[src/rtl/cordic_vector_iter_if.sv]
// Handshake bundle between a sample producer/result consumer (master) and the
// CORDIC vectoring engine (slave): valid/ready on the sample side and on the result side.
interface cordic_vector_iter_if #(
    parameter int DATA_W  = 16,
    parameter int ANGLE_W = 16
);
    logic                     in_valid;
    logic                     in_ready;
    logic signed [DATA_W-1:0] x_in;
    logic signed [DATA_W-1:0] y_in;
    logic                     out_valid;
    logic                     out_ready;
    logic [ANGLE_W-1:0]       angle;
    logic [DATA_W+1:0]        magnitude;
    logic                     busy;

    modport master (
        output in_valid, x_in, y_in, out_ready,
        input  in_ready, out_valid, angle, magnitude, busy
    );

    modport slave (
        input  in_valid, x_in, y_in, out_ready,
        output in_ready, out_valid, angle, magnitude, busy
    );
endinterface

[src/rtl/cordic_vector_iter.sv]
// Iterative CORDIC vectoring engine: (x, y) -> full-circle binary angle and
// gain-compensated magnitude, one micro-rotation per clock.
module cordic_vector_iter #(
    parameter int DATA_W    = 16,
    parameter int ANGLE_W   = 16,
    parameter int ITER      = 12,
    parameter bit GAIN_COMP = 1'b1
) (
    input  logic                clk,
    input  logic                rst_n,
    cordic_vector_iter_if.slave bus
);
    localparam int          XW       = DATA_W + 2;
    localparam int          ITW      = $clog2(ITER);
    localparam logic [15:0] INV_GAIN = 16'd39797;

    typedef enum logic [1:0] {IDLE, ROTATE, DONE} state_e;

    state_e state_q, state_d;

    logic signed [XW-1:0] xr_q, xr_d;
    logic signed [XW-1:0] yr_q, yr_d;
    logic [ANGLE_W-1:0]   zr_q, zr_d;
    logic [ITW-1:0]       iter_q, iter_d;
    logic                 zero_q, zero_d;
    logic [ANGLE_W-1:0]   angle_q, angle_d;
    logic [XW-1:0]        mag_q, mag_d;

    logic                 accept;
    logic                 last_iter;
    logic signed [XW-1:0] x_ext, y_ext;
    logic signed [XW-1:0] x_sh, y_sh;
    logic signed [XW-1:0] x_rot, y_rot;
    logic [ANGLE_W-1:0]   a_step, z_rot;
    logic [XW+15:0]       mag_prod;
    logic [XW-1:0]        mag_calc;

    // atan(2^-i) as a fraction of a full turn, scaled by 2^32.
    function automatic logic [31:0] atan_raw(input logic [4:0] idx);
        logic [31:0] v;
        case (idx)
            5'd0:    v = 32'd536870912;
            5'd1:    v = 32'd316933406;
            5'd2:    v = 32'd167458907;
            5'd3:    v = 32'd85004756;
            5'd4:    v = 32'd42667331;
            5'd5:    v = 32'd21354465;
            5'd6:    v = 32'd10679838;
            5'd7:    v = 32'd5340245;
            5'd8:    v = 32'd2670163;
            5'd9:    v = 32'd1335087;
            5'd10:   v = 32'd667544;
            5'd11:   v = 32'd333772;
            5'd12:   v = 32'd166886;
            5'd13:   v = 32'd83443;
            5'd14:   v = 32'd41722;
            5'd15:   v = 32'd20861;
            5'd16:   v = 32'd10430;
            5'd17:   v = 32'd5215;
            5'd18:   v = 32'd2608;
            5'd19:   v = 32'd1304;
            5'd20:   v = 32'd652;
            5'd21:   v = 32'd326;
            5'd22:   v = 32'd163;
            5'd23:   v = 32'd81;
            default: v = 32'd0;
        endcase
        return v;
    endfunction

    // Round-to-nearest reduction of the 32-bit table entry to ANGLE_W bits.
    function automatic logic [ANGLE_W-1:0] atan_step(input logic [4:0] idx);
        logic [32:0] acc;
        acc = {1'b0, atan_raw(idx)} + (33'd1 << (31 - ANGLE_W));
        return ANGLE_W'(acc >> (32 - ANGLE_W));
    endfunction

    // Sign-extend by two bits first so that negating the most negative input cannot overflow.
    assign x_ext = {{2{bus.x_in[DATA_W-1]}}, bus.x_in};
    assign y_ext = {{2{bus.y_in[DATA_W-1]}}, bus.y_in};

    assign accept    = (state_q == IDLE) && bus.in_valid;
    assign last_iter = (state_q == ROTATE) && (iter_q == ITW'(ITER - 1));

    assign x_sh   = xr_q >>> iter_q;
    assign y_sh   = yr_q >>> iter_q;
    assign a_step = atan_step(5'(iter_q));

    // One micro-rotation driving yr toward zero; both updates use pre-iteration values.
    // NOTE: every signal written in an always_comb gets a default first so no latch is inferred.
    always_comb begin
        x_rot = xr_q;
        y_rot = yr_q;
        z_rot = zr_q;
        if (!yr_q[XW-1]) begin
            x_rot = xr_q + y_sh;
            y_rot = yr_q - x_sh;
            z_rot = zr_q + a_step;
        end else begin
            x_rot = xr_q - y_sh;
            y_rot = yr_q + x_sh;
            z_rot = zr_q - a_step;
        end
    end

    // xr stays non-negative after pre-rotation, so it can be treated as unsigned here.
    assign mag_prod = (XW + 16)'($unsigned(x_rot)) * (XW + 16)'(INV_GAIN);
    assign mag_calc = GAIN_COMP ? mag_prod[XW+15:16] : $unsigned(x_rot);

    // NOTE: sequential state is updated with non-blocking assignments only, so every
    // register samples the values from before the clock edge.
    always_ff @(posedge clk or negedge rst_n) begin
        if (!rst_n) begin
            state_q <= IDLE;
        end else begin
            state_q <= state_d;
        end
    end

    always_comb begin
        state_d = state_q;
        unique case (state_q)
            IDLE:    if (bus.in_valid)  state_d = ROTATE;
            ROTATE:  if (last_iter)     state_d = DONE;
            DONE:    if (bus.out_ready) state_d = IDLE;
            default: state_d = IDLE;
        endcase
    end

    always_comb begin
        bus.in_ready  = 1'b0;
        bus.out_valid = 1'b0;
        bus.busy      = 1'b1;
        unique case (state_q)
            IDLE: begin
                bus.in_ready = 1'b1;
                bus.busy     = 1'b0;
            end
            DONE:    bus.out_valid = 1'b1;
            default: ;
        endcase
    end

    always_comb begin
        xr_d    = xr_q;
        yr_d    = yr_q;
        zr_d    = zr_q;
        iter_d  = iter_q;
        zero_d  = zero_q;
        angle_d = angle_q;
        mag_d   = mag_q;
        if (accept) begin
            // Left half-plane: rotate by 180 degrees so the iterations only cover +/-90.
            if (bus.x_in[DATA_W-1]) begin
                xr_d = -x_ext;
                yr_d = -y_ext;
                zr_d = {1'b1, {(ANGLE_W - 1){1'b0}}};
            end else begin
                xr_d = x_ext;
                yr_d = y_ext;
                zr_d = '0;
            end
            zero_d = (bus.x_in == '0) && (bus.y_in == '0);
            iter_d = '0;
        end else if (state_q == ROTATE) begin
            xr_d   = x_rot;
            yr_d   = y_rot;
            zr_d   = z_rot;
            iter_d = iter_q + 1'b1;
            if (last_iter) begin
                angle_d = zero_q ? '0 : z_rot;
                mag_d   = zero_q ? '0 : mag_calc;
            end
        end
    end

    always_ff @(posedge clk or negedge rst_n) begin
        if (!rst_n) begin
            xr_q    <= '0;
            yr_q    <= '0;
            zr_q    <= '0;
            iter_q  <= '0;
            zero_q  <= 1'b0;
            angle_q <= '0;
            mag_q   <= '0;
        end else begin
            xr_q    <= xr_d;
            yr_q    <= yr_d;
            zr_q    <= zr_d;
            iter_q  <= iter_d;
            zero_q  <= zero_d;
            angle_q <= angle_d;
            mag_q   <= mag_d;
        end
    end

    assign bus.angle     = angle_q;
    assign bus.magnitude = mag_q;
endmodule
[src/flat_wrapper.sv]
// flat-port wrapper written by rule: the top's interface ports become plain ports
module cordic_vector_iter_flat 
#(
    parameter int DATA_W    = 16,
    parameter int ANGLE_W   = 16,
    parameter int ITER      = 12,
    parameter bit GAIN_COMP = 1'b1
)
  (clk, rst_n, bus_in_valid, bus_x_in, bus_y_in, bus_out_ready, bus_in_ready, bus_out_valid, bus_angle, bus_magnitude, bus_busy);
  cordic_vector_iter_if #(.DATA_W(DATA_W), .ANGLE_W(ANGLE_W)) bus_i ();
  input  logic clk;
  input  logic rst_n;
  input wire logic [$bits(bus_i.in_valid)-1:0] bus_in_valid;
  input wire logic [$bits(bus_i.x_in)-1:0] bus_x_in;
  input wire logic [$bits(bus_i.y_in)-1:0] bus_y_in;
  input wire logic [$bits(bus_i.out_ready)-1:0] bus_out_ready;
  output wire logic [$bits(bus_i.in_ready)-1:0] bus_in_ready;
  output wire logic [$bits(bus_i.out_valid)-1:0] bus_out_valid;
  output wire logic [$bits(bus_i.angle)-1:0] bus_angle;
  output wire logic [$bits(bus_i.magnitude)-1:0] bus_magnitude;
  output wire logic [$bits(bus_i.busy)-1:0] bus_busy;
  assign bus_i.in_valid = bus_in_valid;
  assign bus_i.x_in = bus_x_in;
  assign bus_i.y_in = bus_y_in;
  assign bus_i.out_ready = bus_out_ready;
  assign bus_in_ready = bus_i.in_ready;
  assign bus_out_valid = bus_i.out_valid;
  assign bus_angle = bus_i.angle;
  assign bus_magnitude = bus_i.magnitude;
  assign bus_busy = bus_i.busy;
  cordic_vector_iter #(.DATA_W(DATA_W), .ANGLE_W(ANGLE_W), .ITER(ITER), .GAIN_COMP(GAIN_COMP)) u_core (.clk(clk), .rst_n(rst_n), .bus(bus_i));
endmodule
[config.mk]
export PLATFORM = ihp-sg13g2
export DESIGN_NAME = cordic_vector_iter_flat
export DESIGN_NICKNAME = d
export VERILOG_FILES = /design/src/rtl/cordic_vector_iter_if.sv /design/src/rtl/cordic_vector_iter.sv /design/src/flat_wrapper.sv
export SDC_FILE = /design/constraint.sdc
export NUM_CORES = 1
export LEC_CHECK = 0
export ABC_AREA = 1
export ABC_CLOCK_PERIOD_IN_PS = 12470
export BUFFER_PORTS_ARGS = -buffer_cell sg13g2_buf_4
export CAP_MARGIN = 20
export CORE_ASPECT_RATIO = 1.2
export CORE_MARGIN = 24
export CORE_UTILIZATION = 41
export CTS_CLUSTER_DIAMETER = 30
export CTS_CLUSTER_SIZE = 5
export DETAILED_ROUTE_END_ITERATION = 7
export SETUP_SLACK_MARGIN = 0.2
export SLEW_MARGIN = 20
export SYNTH_ARGS = -nofsm -noshare
export SYNTH_HDL_FRONTEND = slang
export SYNTH_SLANG_ARGS = --single-unit
[constraint.sdc]
create_clock -name clk -period 12.47 [get_ports clk]
set_input_delay 2.494 -clock clk [delete_from_list [all_inputs] [get_ports clk]]
set_output_delay 2.494 -clock clk [all_outputs]
set_load 0.05 [all_outputs]
==> metrics.md, run 1 <==
| Metric | Value |
|---|---|
| P&R area growth vs syn | `3.01%` |
| CTS HTree Levels | `4` |
| Initial core utilization | `41.6%` |
| CP max FO | `8` |
| DP HPWL | `54.6 mm` |
| Fill cell count | `4,544` |
| Worst-skew pair later-pin latency | `0.24 ns` |
| Area occupied by multi-input gates | `20,900 sq um` |
| Worst setup EP type | `flop` |
| Seq/Total Area, Yosys | `15.7%` |
| Largest net degree at the start of global routing | `17` |
| # diodes | `0` |
| Most used DFF post-synth | `dfrbpq_1` |
| Synth warnings | `1` |
| Initial antenna violation count | `0` |
| Drc violations | `0` |
| Post-Syn Area | `29,000 sq um` |
| Nets@finish | `2,862` |
| FMAX | `158 MHz` |
| Grt total ovfl | `0` |
| # hold bufs at CTS | `0` |
| # placed instances | `2,807` |
| Metal4 WL | `3.70 mm` |
| Std cell rows | `76` |
| Outcome | `finished with violations` |
| CTS Buf Count | `17` |
| WL per Instance | `22.8 microns` |
| Commonest cells post-synth | `nand2_1 (583), inv_1 (311), nand3_1 (300)` |
| Post-Route WL | `64.4 mm` |
| Worst Skew | `0.0177 ns` |
| Post-synthesis cell type count | `37` |
| Min Tclk post-route | `6.32 ns` |
| Required time worst endpoint | `12.59 ns` |
| Gr usage total | `8.56%` |
| Reg area | `4560 sq um` |
| Post-synth top area share | `15.7%` |
| Setup TNS | `0 ns` |
| Slew headroom | `74.9%` |
| Final cell count without fillers | `2,827` |
| Vias per inst | `6.09` |
| Vias in the first global route | `16,200` |
| Drt initial violations | `1,127` |
| Metal2 Wirelength | `36.9 mm` |
| I/O Buffers | `72` |
| Slew Viols, Final | `0` |
| Max-fanout violation count | `1` |
| Synth Area per Inst | `10.5 sq um` |
| Net Count, Synth | `2,804` |
| DIE AREA | `98,500 sq um` |
| Max-cap violations | `0` |
| # setup viols final | `0` |
| Startpoint Class | `flop` |
| RSZ-0062 raised after global routing | `no` |
| Die H | `339 microns` |
| N_taps | `0` |
| Die width | `291 microns` |
| Mapped Cells | `2,768` |
| Setup Crit Path Kind | `flop to flop` |
| ANT nets after route | `0` |
| Reg clk slew, reported paths | `0.03 ns` |
| Root Driver | `buf_16` |
| Final period util | `50.7%` |
| DRT Pass-1 Iters | `5` |
| Share of layout cells above drive strength 1 | `10.8%` |
| Placer Congestion | `0.498` |
| Number of cells upsized or downsized after cts | `0` |
| Hold Vio Cnt, Final | `0` |
| First-pass GRT wire length | `103 mm` |
| Worst path slowest cell | `xnor2_1` |
| Via count | `17,200` |
| Core area | `69,600 sq um` |
| Most numerous cell in the Yosys netlist | `nand2_1` |
| Worst path arrival time | `6.44 ns` |
| Min-Delay Path Class | `flop to flop` |
| Slew @ Worst Pin | `0.629 ns` |
| Largest cells by area after synthesis | `dfrbpq_1 (16%), nand2_1 (15%), xnor2_1 (10%), nand3_1 (9.4%), nor2_1 (6.0%)` |
| Max incr delay on CP | `0.50 ns` |
| Violated checks | `fanout limit` |
| # IOs | `73` |
| Post-synth top area cell | `dfrbpq_1` |
| Most frequent CP cell | `nand2_1` |
| Max clock buf depth | `2` |
| # clock sinks | `93` |
| CTS tree | `built` |
| Post-CTS Setup Bufs | `0` |
| WL Metal3 | `23.8 mm` |
| Yosys reg bits | `93` |
==> sequential cells by signal, summed over array words and instances, names as in the netlist <==
| register | count |
|---|---|
| u_core.zero_q | 1 |
| u_core.iter_q | 4 |
| u_core.zr_q | 16 |
| u_core.state_q | 2 |
| u_core.bus.magnitude | 18 |
| u_core.yr_q | 18 |
| u_core.bus.angle | 16 |
| u_core.xr_q | 18 |
==> layout by cell type, fill, tap and decap left out, types with 22 or more instances in the layout <==
master,netlist,routed
a21oi_1,159,159
a22oi_1,44,44
and2_1,31,31
buf_1,63,97
buf_4,21,72
dfrbpq_1,93,93
inv_1,311,314
nand2_1,583,583
nand2_2,152,152
nand2b_1,96,96
nand3_1,300,300
nand3b_1,29,29
nor2_1,240,240
nor2_2,22,22
nor2b_1,38,38
o21ai_1,169,169
xnor2_1,199,199
xor2_1,73,73
==> final cells by class <==
| cell class | count | share of cell area, % |
|---|---|---|
| clock buffers | 17 | 2.59 |
| clock inverters | 3 | 0.0547 |
| inverters | 327 | 6.30 |
| multi-input cells | 2218 | 69.9 |
| flip-flops and latches | 93 | 15.3 |
| repair buffers | 169 | 5.86 |
==> logic make-up (layout without fill, tap and decap cells) <==
group	after synthesis	after routing	share of synthesized area [%]
buf+inv	457	516	12.2
compound gates	396	396	13.0
mux	2	2	0.125
simple gates	1548	1548	45.2
flops	93	93	15.7
xor+xnor	272	272	13.6
==> metrics by stage <==
stage	utilization, %	cell area [sq um]	setup WS [ns]	hold slack [ns]
2_1_floorplan	-	29000	7.81	0.268
3_5_place_dp	41.7	29000	6.27	0.284
4_1_cts	42.8	29800	6.28	0.293
6_report	42.8	29800	6.15	0.292
5_1_grt	42.8	29800	5.40	0.312
3_3_place_gp	41.7	29000	6.42	0.282
==> final timing paths <==
| check | depth (start not counted) | slack [ns] | to | from |
|---|---|---|---|---|
| min reg2reg | 2 | 0.29 | u_core.zr_q[14]$_DFFE_PN0P_ | u_core.zr_q[14]$_DFFE_PN0P_ |
| max reg2reg | 53 | 6.15 | u_core.bus.magnitude[17]$_DFFE_PN0P_ | u_core.iter_q[0]$_DFFE_PN0P_ |
| min in group asynchronous | 1 | 2.45 | u_core.yr_q[7]$_DFFE_PN0P_ | rst_n |
| max in group asynchronous | 5 | 8.99 | u_core.bus.magnitude[0]$_DFFE_PN0P_ | rst_n |
| max | 53 | 6.15 | u_core.bus.magnitude[17]$_DFFE_PN0P_ | u_core.iter_q[0]$_DFFE_PN0P_ |
| min | 2 | 0.29 | u_core.zr_q[14]$_DFFE_PN0P_ | u_core.zr_q[14]$_DFFE_PN0P_ |
==> per-layer routing <==
metal / global-route usage (%) / share of wire, %
Metal5: 0 / 0
Metal4: 0.228 / 5.7
Metal3: 11.3 / 37
Metal2: 24.0 / 57
==> worst max-delay path, delay by kind of cell, from the launching register on <==
| kind | cells | cell delay (ns) |
|---|---|---|
| flops | 1 | 0.37 |
| simple gates | 39 | 3.50 |
| compound gates | 3 | 0.36 |
| xor+xnor | 6 | 1.31 |
| buf+inv | 5 | 0.64 |
Power of run 1 is left out: the tool's default activity adds up to more than one toggle a clock period on the data nets, which glitch-free logic cannot reach.
==> run 2, diff against run 1 <==
--- a/config.mk
+++ b/config.mk
@@ -6,7 +6,7 @@
 export NUM_CORES = 1
 export LEC_CHECK = 0
 export ABC_AREA = 1
-export ABC_CLOCK_PERIOD_IN_PS = 12470
+export ABC_CLOCK_PERIOD_IN_PS = 6600
 export BUFFER_PORTS_ARGS = -buffer_cell sg13g2_buf_4
 export CAP_MARGIN = 20
 export CORE_ASPECT_RATIO = 1.2
==> constraint.sdc (replaced) <==
create_clock -name clk -period 6.6 [get_ports clk]
set_input_delay 1.32 -clock clk [delete_from_list [all_inputs] [get_ports clk]]
set_output_delay 1.32 -clock clk [all_outputs]
set_load 0.05 [all_outputs]
==> run 2 against run 1 <==
  * Register-to-register slack got worse by 5.4 ns
  * Clock-buffer cell count unchanged
  * Flip-flop and latch count is the same
  * Hold slack improved by 0.0016 ns
  * The flow still finishes with violations (fanout limit)
  * Non-clock buffer count rose by 20
  * Die area did not move
  * Critical endpoint is now u_core.bus.magnitude[16]$_DFFE_PN0P_
  * Final cell count grew 0.71%
  * Wire length rose by 1.3%
  * Clock skew grew 0.024 ns
==> metrics.md, run 2 (same netlist as run 1, synthesis figures left out) <==
| Metric | Value |
|---|---|
| # IOs | `73 (unchanged)` |
| FMAX | `172 MHz (+8.9%)` |
| Outcome | `finished with violations` |
| N_taps | `0 (unchanged)` |
| Required time worst endpoint | `6.73 ns (-5.86 ns)` |
| Max-cap violations | `0 (unchanged)` |
| Vias in the first global route | `16,300 (+0.58%)` |
| Nets@finish | `2,882 (+0.70%)` |
| Die width | `291 microns (unchanged)` |
| Slew @ Worst Pin | `0.476 ns (-0.154 ns)` |
| Post-layout util | `43.1% (+0.26 points)` |
| DRT Pass-1 Iters | `5 (unchanged)` |
| I/O Buffers | `72 (unchanged)` |
| DP HPWL | `55.3 mm (+1.2%)` |
| Worst setup EP type | `flop` |
| Core area | `69,600 sq um (unchanged)` |
| Startpoint Class | `flop` |
| CTS tree | `built` |
| Grt total ovfl | `0 (unchanged)` |
| Via count | `17,500 (+1.6%)` |
| Max-fanout violation count | `1 (unchanged)` |
| Area occupied by multi-input gates | `20,900 sq um (unchanged)` |
| Root Driver | `buf_16` |
| Setup TNS | `0 ns (unchanged)` |
| Violated checks | `fanout limit` |
| # diodes | `0 (unchanged)` |
| First-pass GRT wire length | `103 mm (+0.84%)` |
| RSZ-0062 raised after global routing | `no` |
| CTS HTree Levels | `4 (unchanged)` |
| DIE AREA | `98,500 sq um (unchanged)` |
| RR Startpoint | `u_core.iter_q[0]$_DFFE_PN0P_` |
| Worst path slowest cell | `dfrbpq_1` |
| Commonest non-fill, non-tap cell in the layout | `nand2_1` |
| # hold bufs at CTS | `0 (unchanged)` |
| Most frequent CP cell | `nand2_2` |
| Worst path arrival time | `5.94 ns (-0.50 ns)` |
| Max incr delay on CP | `0.33 ns (-0.17 ns)` |
| Std cell rows | `76 (unchanged)` |
| Metal2 Wirelength | `36.3 mm (-1.7%)` |
| Drt initial violations | `1,022 (-9.3%)` |
| Reg clk slew, reported paths | `0.03 ns (about the same)` |
| Vias per inst | `6.15 (+0.91%)` |
| Die H | `339 microns (unchanged)` |
| Worst setup path start | `u_core.iter_q[0]$_DFFE_PN0P_` |
| Register-to-Register Path Depth | `49 (-7.5%)` |
| WL per Instance | `22.9 microns (+0.59%)` |
| ANT nets after route | `0 (unchanged)` |
| Drc violations | `0 (unchanged)` |
| WL Metal3 | `23.7 mm (-0.21%)` |
| Commonest non-fill, non-tap cells in the layout | `nand2_1 (583), inv_1 (314), nand3_1 (300), nor2_1 (240), xnor2_1 (199)` |
| Share of layout cells above drive strength 1 | `11.0% (+0.17 points)` |
| Fill cell count | `4,612 (+1.5%)` |
| Post-Route WL | `65.3 mm (+1.3%)` |
| P&R area growth vs syn | `3.62%` |
| Metal4 WL | `5.12 mm (+38%)` |
| Worst hold start | `u_core.zr_q[14]$_DFFE_PN0P_` |
| # setup viols final | `0 (unchanged)` |
| Highest routed layer | `Metal5` |
| Slew Viols, Final | `0 (unchanged)` |
| Min-Delay Path Class | `flop to flop` |
| Worst-skew pair later-pin latency | `0.25 ns (about the same)` |
| Placer Congestion | `0.517 (+3.8%)` |
| Largest net degree at the start of global routing | `17 (unchanged)` |
| Slew headroom | `81.0% (+6.1 points)` |
| Max clock buf depth | `2 (unchanged)` |
| Gr usage total | `8.64% (+0.086 points)` |
| Initial core utilization | `41.6% (unchanged)` |
| Initial antenna violation count | `0 (unchanged)` |
| Worst Skew | `0.0417 ns (+0.0240 ns)` |
| Min Tclk post-route | `5.80 ns (-0.518 ns)` |
| CP max FO | `8 (unchanged)` |
| Final period util | `87.9% (+37 points)` |
| Hold Vio Cnt, Final | `0 (unchanged)` |
| Reg area | `4560 sq um (unchanged)` |
| WHS Path Cells | `2 (unchanged)` |
| CTS Buf Count | `17 (unchanged)` |
| # clock sinks | `93 (unchanged)` |
| Setup Crit Path Kind | `flop to flop` |
==> run 2: through the flow <==
step	setup WS, ns	hold WS, ns	cells	instance area (sq um)
after floorplan	1.94	0.268	2768	29000
after global placement	0.769	0.280	2815	29100
after detailed placement	0.568	0.285	2815	29100
after CTS	0.563	0.294	2835	29900
after global routing	0.204	0.311	2847	30000
final	0.796	0.294	2847	30000
==> run 2: what timing repair did <==
| action | 4_1_cts | 5_1_grt |
|---|---|---|
| resized for setup | 0 | 4 |
| setup buffers | 0 | 12 |
| hold endpoints to repair | 0 | 0 |
| setup endpoints to repair | 0 | 11 |
==> run 2: layer usage <==
layer / vias up / GRT usage, %
Metal1: 8969 / -
Metal2: 7859 / 23.9
Metal3: 663 / 11.3
Metal4: 11 / 0.731
Metal5: - / 0
==> run 2: final cells by class <==
cell class / count / area share (%)
Clock buffer: 17 / 2.57
Inverter: 327 / 6.26
Multi-Input combinational cell: 2218 / 69.5
Timing Repair Buffer: 189 / 6.42
Sequential cell: 93 / 15.2
Clock inverter: 3 / 0.0544
==> run 2: path summary, 6_finish.rpt <==
| kind | to | slack (ns) |
|---|---|---|
| worst max-delay path | u_core.bus.magnitude[16]$_DFFE_PN0P_ | 0.80 |
| worst min-delay path | u_core.zr_q[14]$_DFFE_PN0P_ | 0.29 |
| worst max register to register | u_core.bus.magnitude[16]$_DFFE_PN0P_ | 0.80 |
| worst min register to register | u_core.zr_q[14]$_DFFE_PN0P_ | 0.29 |
| max in group asynchronous | u_core.bus.magnitude[0]$_DFFE_PN0P_ | 4.10 |
| min in group asynchronous | u_core.yr_q[7]$_DFFE_PN0P_ | 1.31 |
==> run 2: worst max-delay path: cells and delay by family, from the launching register on <==
family / cells / cell delay [ns]
AO/OA/AOI/OAI: 2 / 0.22
XOR/XNOR: 6 / 1.05
buffers and inverters: 3 / 0.56
flip-flops: 1 / 0.33
AND/OR/NAND/NOR: 38 / 3.51
Power of run 2 is left out for the same reason.
==> run 3, diff against run 2 <==
--- a/config.mk
+++ b/config.mk
@@ -5,7 +5,6 @@
 export SDC_FILE = /design/constraint.sdc
 export NUM_CORES = 1
 export LEC_CHECK = 0
-export ABC_AREA = 1
 export ABC_CLOCK_PERIOD_IN_PS = 6600
 export BUFFER_PORTS_ARGS = -buffer_cell sg13g2_buf_4
 export CAP_MARGIN = 20
==> run 3 against run 2 <==
  * The run still ends with fanout limit unresolved
  * Non-clock buffer count grew 350
  * Synthesized cell count grew 29%
  * First-iteration DRC count grew 100%
  * Clock skew shrank 0.026 ns
  * Design area grew 39%
  * Via count grew 46%
  * Critical path type unchanged
==> metrics.md, run 3 <==
| Metric | Value |
|---|---|
| Outcome | `finished with violations` |
| Violated checks | `fanout limit` |
| WL per Instance | `28.4 microns (+24%)` |
| Share of layout cells above drive strength 1 | `6.99% (-4.0 points)` |
| # setup viols final | `0 (unchanged)` |
| Fill cell count | `6,420 (+39%)` |
| FMAX | `165 MHz (-4.4%)` |
| Min Tclk post-route | `6.07 ns (+0.267 ns)` |
| Synth Area per Inst | `11.5 sq um (+9.6%)` |
| # clock sinks | `93 (unchanged)` |
| Drt initial violations | `2,086 (+100%)` |
| Most frequent CP cell | `a221oi_1` |
| Worst hold start | `u_core.bus.magnitude[14]$_DFFE_PN0P_` |
| Commonest non-fill, non-tap cell in the layout | `buf_1` |
| RR Startpoint | `u_core.iter_q[2]$_DFFE_PN0P_` |
| Hold Vio Cnt, Final | `0 (unchanged)` |
| # diodes | `0 (unchanged)` |
| DP HPWL | `83.6 mm (+51%)` |
| Required time worst endpoint | `6.68 ns (-0.05 ns)` |
| Worst setup EP type | `flop` |
| Post-Route WL | `102 mm (+57%)` |
| Reg clk slew, reported paths | `0.03 ns (about the same)` |
| Most used DFF post-synth | `dfrbpq_1` |
| Commonest non-fill, non-tap cells in the layout | `buf_1 (387), o21ai_1 (332), nand2_1 (298), nor2_1 (276), xnor2_1 (273)` |
| Gr usage total | `9.73% (+1.1 points)` |
| Mapped Cells | `3,567 (+29%)` |
| Die width | `336 microns (+16%)` |
| DRT Pass-1 Iters | `6 (+1)` |
| Slew Viols, Final | `0 (unchanged)` |
| Std cell rows | `90 (+18%)` |
| Placer Congestion | `0.527 (+1.9%)` |
| Grt total ovfl | `0 (unchanged)` |
| Vias in the first global route | `23,800 (+46%)` |
| Root Driver | `buf_16` |
| Post-synth top area share | `11.1% (-4.6 points)` |
| Startpoint Class | `flop` |
| Metal4 WL | `8.19 mm (+60%)` |
| Largest net degree at the start of global routing | `17 (unchanged)` |
| Final hold slack | `0.282 ns (-0.0116 ns)` |
| Yosys reg bits | `93 (unchanged)` |
| Nets@finish | `3,640 (+26%)` |
| Initial core utilization | `41.7% (+0.16 points)` |
| Synth warnings | `1 (unchanged)` |
| WL Metal3 | `43.9 mm (+85%)` |
| Final period util | `92.0% (+4.0 points)` |
| First-pass GRT wire length | `156 mm (+51%)` |
| Max incr delay on CP | `0.27 ns (-0.06 ns)` |
| Post-synth top area cell | `dfrbpq_1` |
| I/O Buffers | `72 (unchanged)` |
| Core area | `98,000 sq um (+41%)` |
| Seq/Total Area, Yosys | `11.1% (-4.6 points)` |
| Most numerous cell in the Yosys netlist | `o21ai_1` |
| Via count | `25,600 (+46%)` |
| Drc violations | `0 (unchanged)` |
| Setup Crit Path Kind | `flop to flop` |
| CP max FO | `8 (unchanged)` |
| # IOs | `73 (unchanged)` |
| ANT nets after route | `0 (unchanged)` |
| Largest cells by area after synthesis | `dfrbpq_1 (11%), xnor2_1 (9.7%), o21ai_1 (7.4%), buf_1 (5.6%), a21oi_1 (5.5%)` |
| Max clock buf depth | `2 (unchanged)` |
| DIE AREA | `133,000 sq um (+34%)` |
| Max-cap violations | `0 (unchanged)` |
| RSZ-0062 raised after global routing | `no` |
| Reg area | `4560 sq um (+0.12%)` |
| Initial antenna violation count | `0 (unchanged)` |
| Min-Delay Path Class | `flop to flop` |
| Metal2 Wirelength | `50.1 mm (+38%)` |
| Area occupied by multi-input gates | `31,200 sq um (+49%)` |
| CTS Buf Count | `17 (unchanged)` |
| N_taps | `0 (unchanged)` |
| Worst Skew | `0.0153 ns (-0.0264 ns)` |
| Post-Syn Area | `40,900 sq um (+41%)` |
| Max-fanout violation count | `1 (unchanged)` |
| Worst path arrival time | `6.15 ns (+0.21 ns)` |
| Worst path slowest cell | `nor3_1` |
| Vias per inst | `7.09 (+15%)` |
| Slew headroom | `74.6% (-6.4 points)` |
| P&R area growth vs syn | `1.98%` |
| CTS HTree Levels | `4 (unchanged)` |
| Post-synthesis cell type count | `42 (+14%)` |
| Die H | `394 microns (+16%)` |
| Net Count, Synth | `3,603 (+28%)` |
| Slew @ Worst Pin | `0.636 ns (+0.160 ns)` |
| Worst-skew pair later-pin latency | `0.23 ns (-0.02 ns)` |
| Worst setup path start | `u_core.iter_q[2]$_DFFE_PN0P_` |
| Commonest cells post-synth | `o21ai_1 (332), buf_1 (316), nand2_1 (300)` |
| CTS tree | `built` |
run 3: what timing repair did:
item,4_1_cts,5_1_grt
gates resized for setup,3,54
setup endpoints to repair,10,15
hold buffers,0,0
setup buffers,21,110
pin swaps,14,71
run 3: cells by family (layout without fill, tap and decap cells):
logic type | count (synthesis) | after routing | synth area share (%)
flops | 93 | 93 | 11.1
simple gates | 1449 | 1449 | 32.3
buf+inv | 623 | 661 | 13.1
mux | 118 | 118 | 7.10
compound gates | 933 | 933 | 23.8
xor+xnor | 351 | 351 | 12.5
run 3: cell type report:
class / count / share of cell area (%)
clock inverter: 3 / 0.0391
timing repair buffer: 539 / 11.1
multi-input combinational: 2851 / 74.7
sequential: 93 / 10.9
inverter: 102 / 1.34
clock buffer: 17 / 1.85
run 3: critical path, delay by kind of cell, from the launching register on:
| kind | cells | cell delay, ns |
|---|---|---|
| buffers and inverters | 7 | 0.92 |
| multiplexers | 3 | 0.67 |
| AO/OA/AOI/OAI | 18 | 2.52 |
| flip-flops | 1 | 0.24 |
| AND/OR/NAND/NOR | 6 | 1.08 |
| XOR/XNOR | 3 | 0.50 |
run 3: per-layer routing:
metal,GRT usage [%],up-vias,part of all wire (%)
Metal1,-,12600,-
Metal2,23.8,11800,49
Metal3,15.3,1152,43
Metal4,0.708,20,8.0
Metal5,0.0260,-,0.19
run 3: worst paths after layout:
kind	cells after the start	end	slack, ns
min in group asynchronous	1	u_core.bus.magnitude[17]$_DFFE_PN0P_	1.31
max in group asynchronous	5	u_core.xr_q[3]$_DFFE_PN0P_	4.18
min	2	u_core.bus.magnitude[14]$_DFFE_PN0P_	0.28
min reg2reg	2	u_core.bus.magnitude[14]$_DFFE_PN0P_	0.28
max	37	u_core.bus.magnitude[10]$_DFFE_PN0P_	0.53
max reg2reg	37	u_core.bus.magnitude[10]$_DFFE_PN0P_	0.53
run 3: per-stage QoR:
| step | cell area (sq um) | TNS [ns] | worst slack, ns | instances | utilization [%] |
|---|---|---|---|---|---|
| 3_5_place_dp | 39600 | -0.0444 | -0.0444 | 3454 | 40.4 |
| 4_1_cts | 40600 | 0 | 0.205 | 3495 | 41.4 |
| 2_1_floorplan | 40900 | 0 | 1.18 | 3567 | - |
| 5_1_grt | 41700 | 0 | 0.134 | 3605 | 42.6 |
| 3_3_place_gp | 39600 | 0 | 0.0471 | 3454 | 40.4 |
| 6_report | 41700 | 0 | 0.529 | 3605 | 42.6 |
Power of run 3 is left out for the same reason.
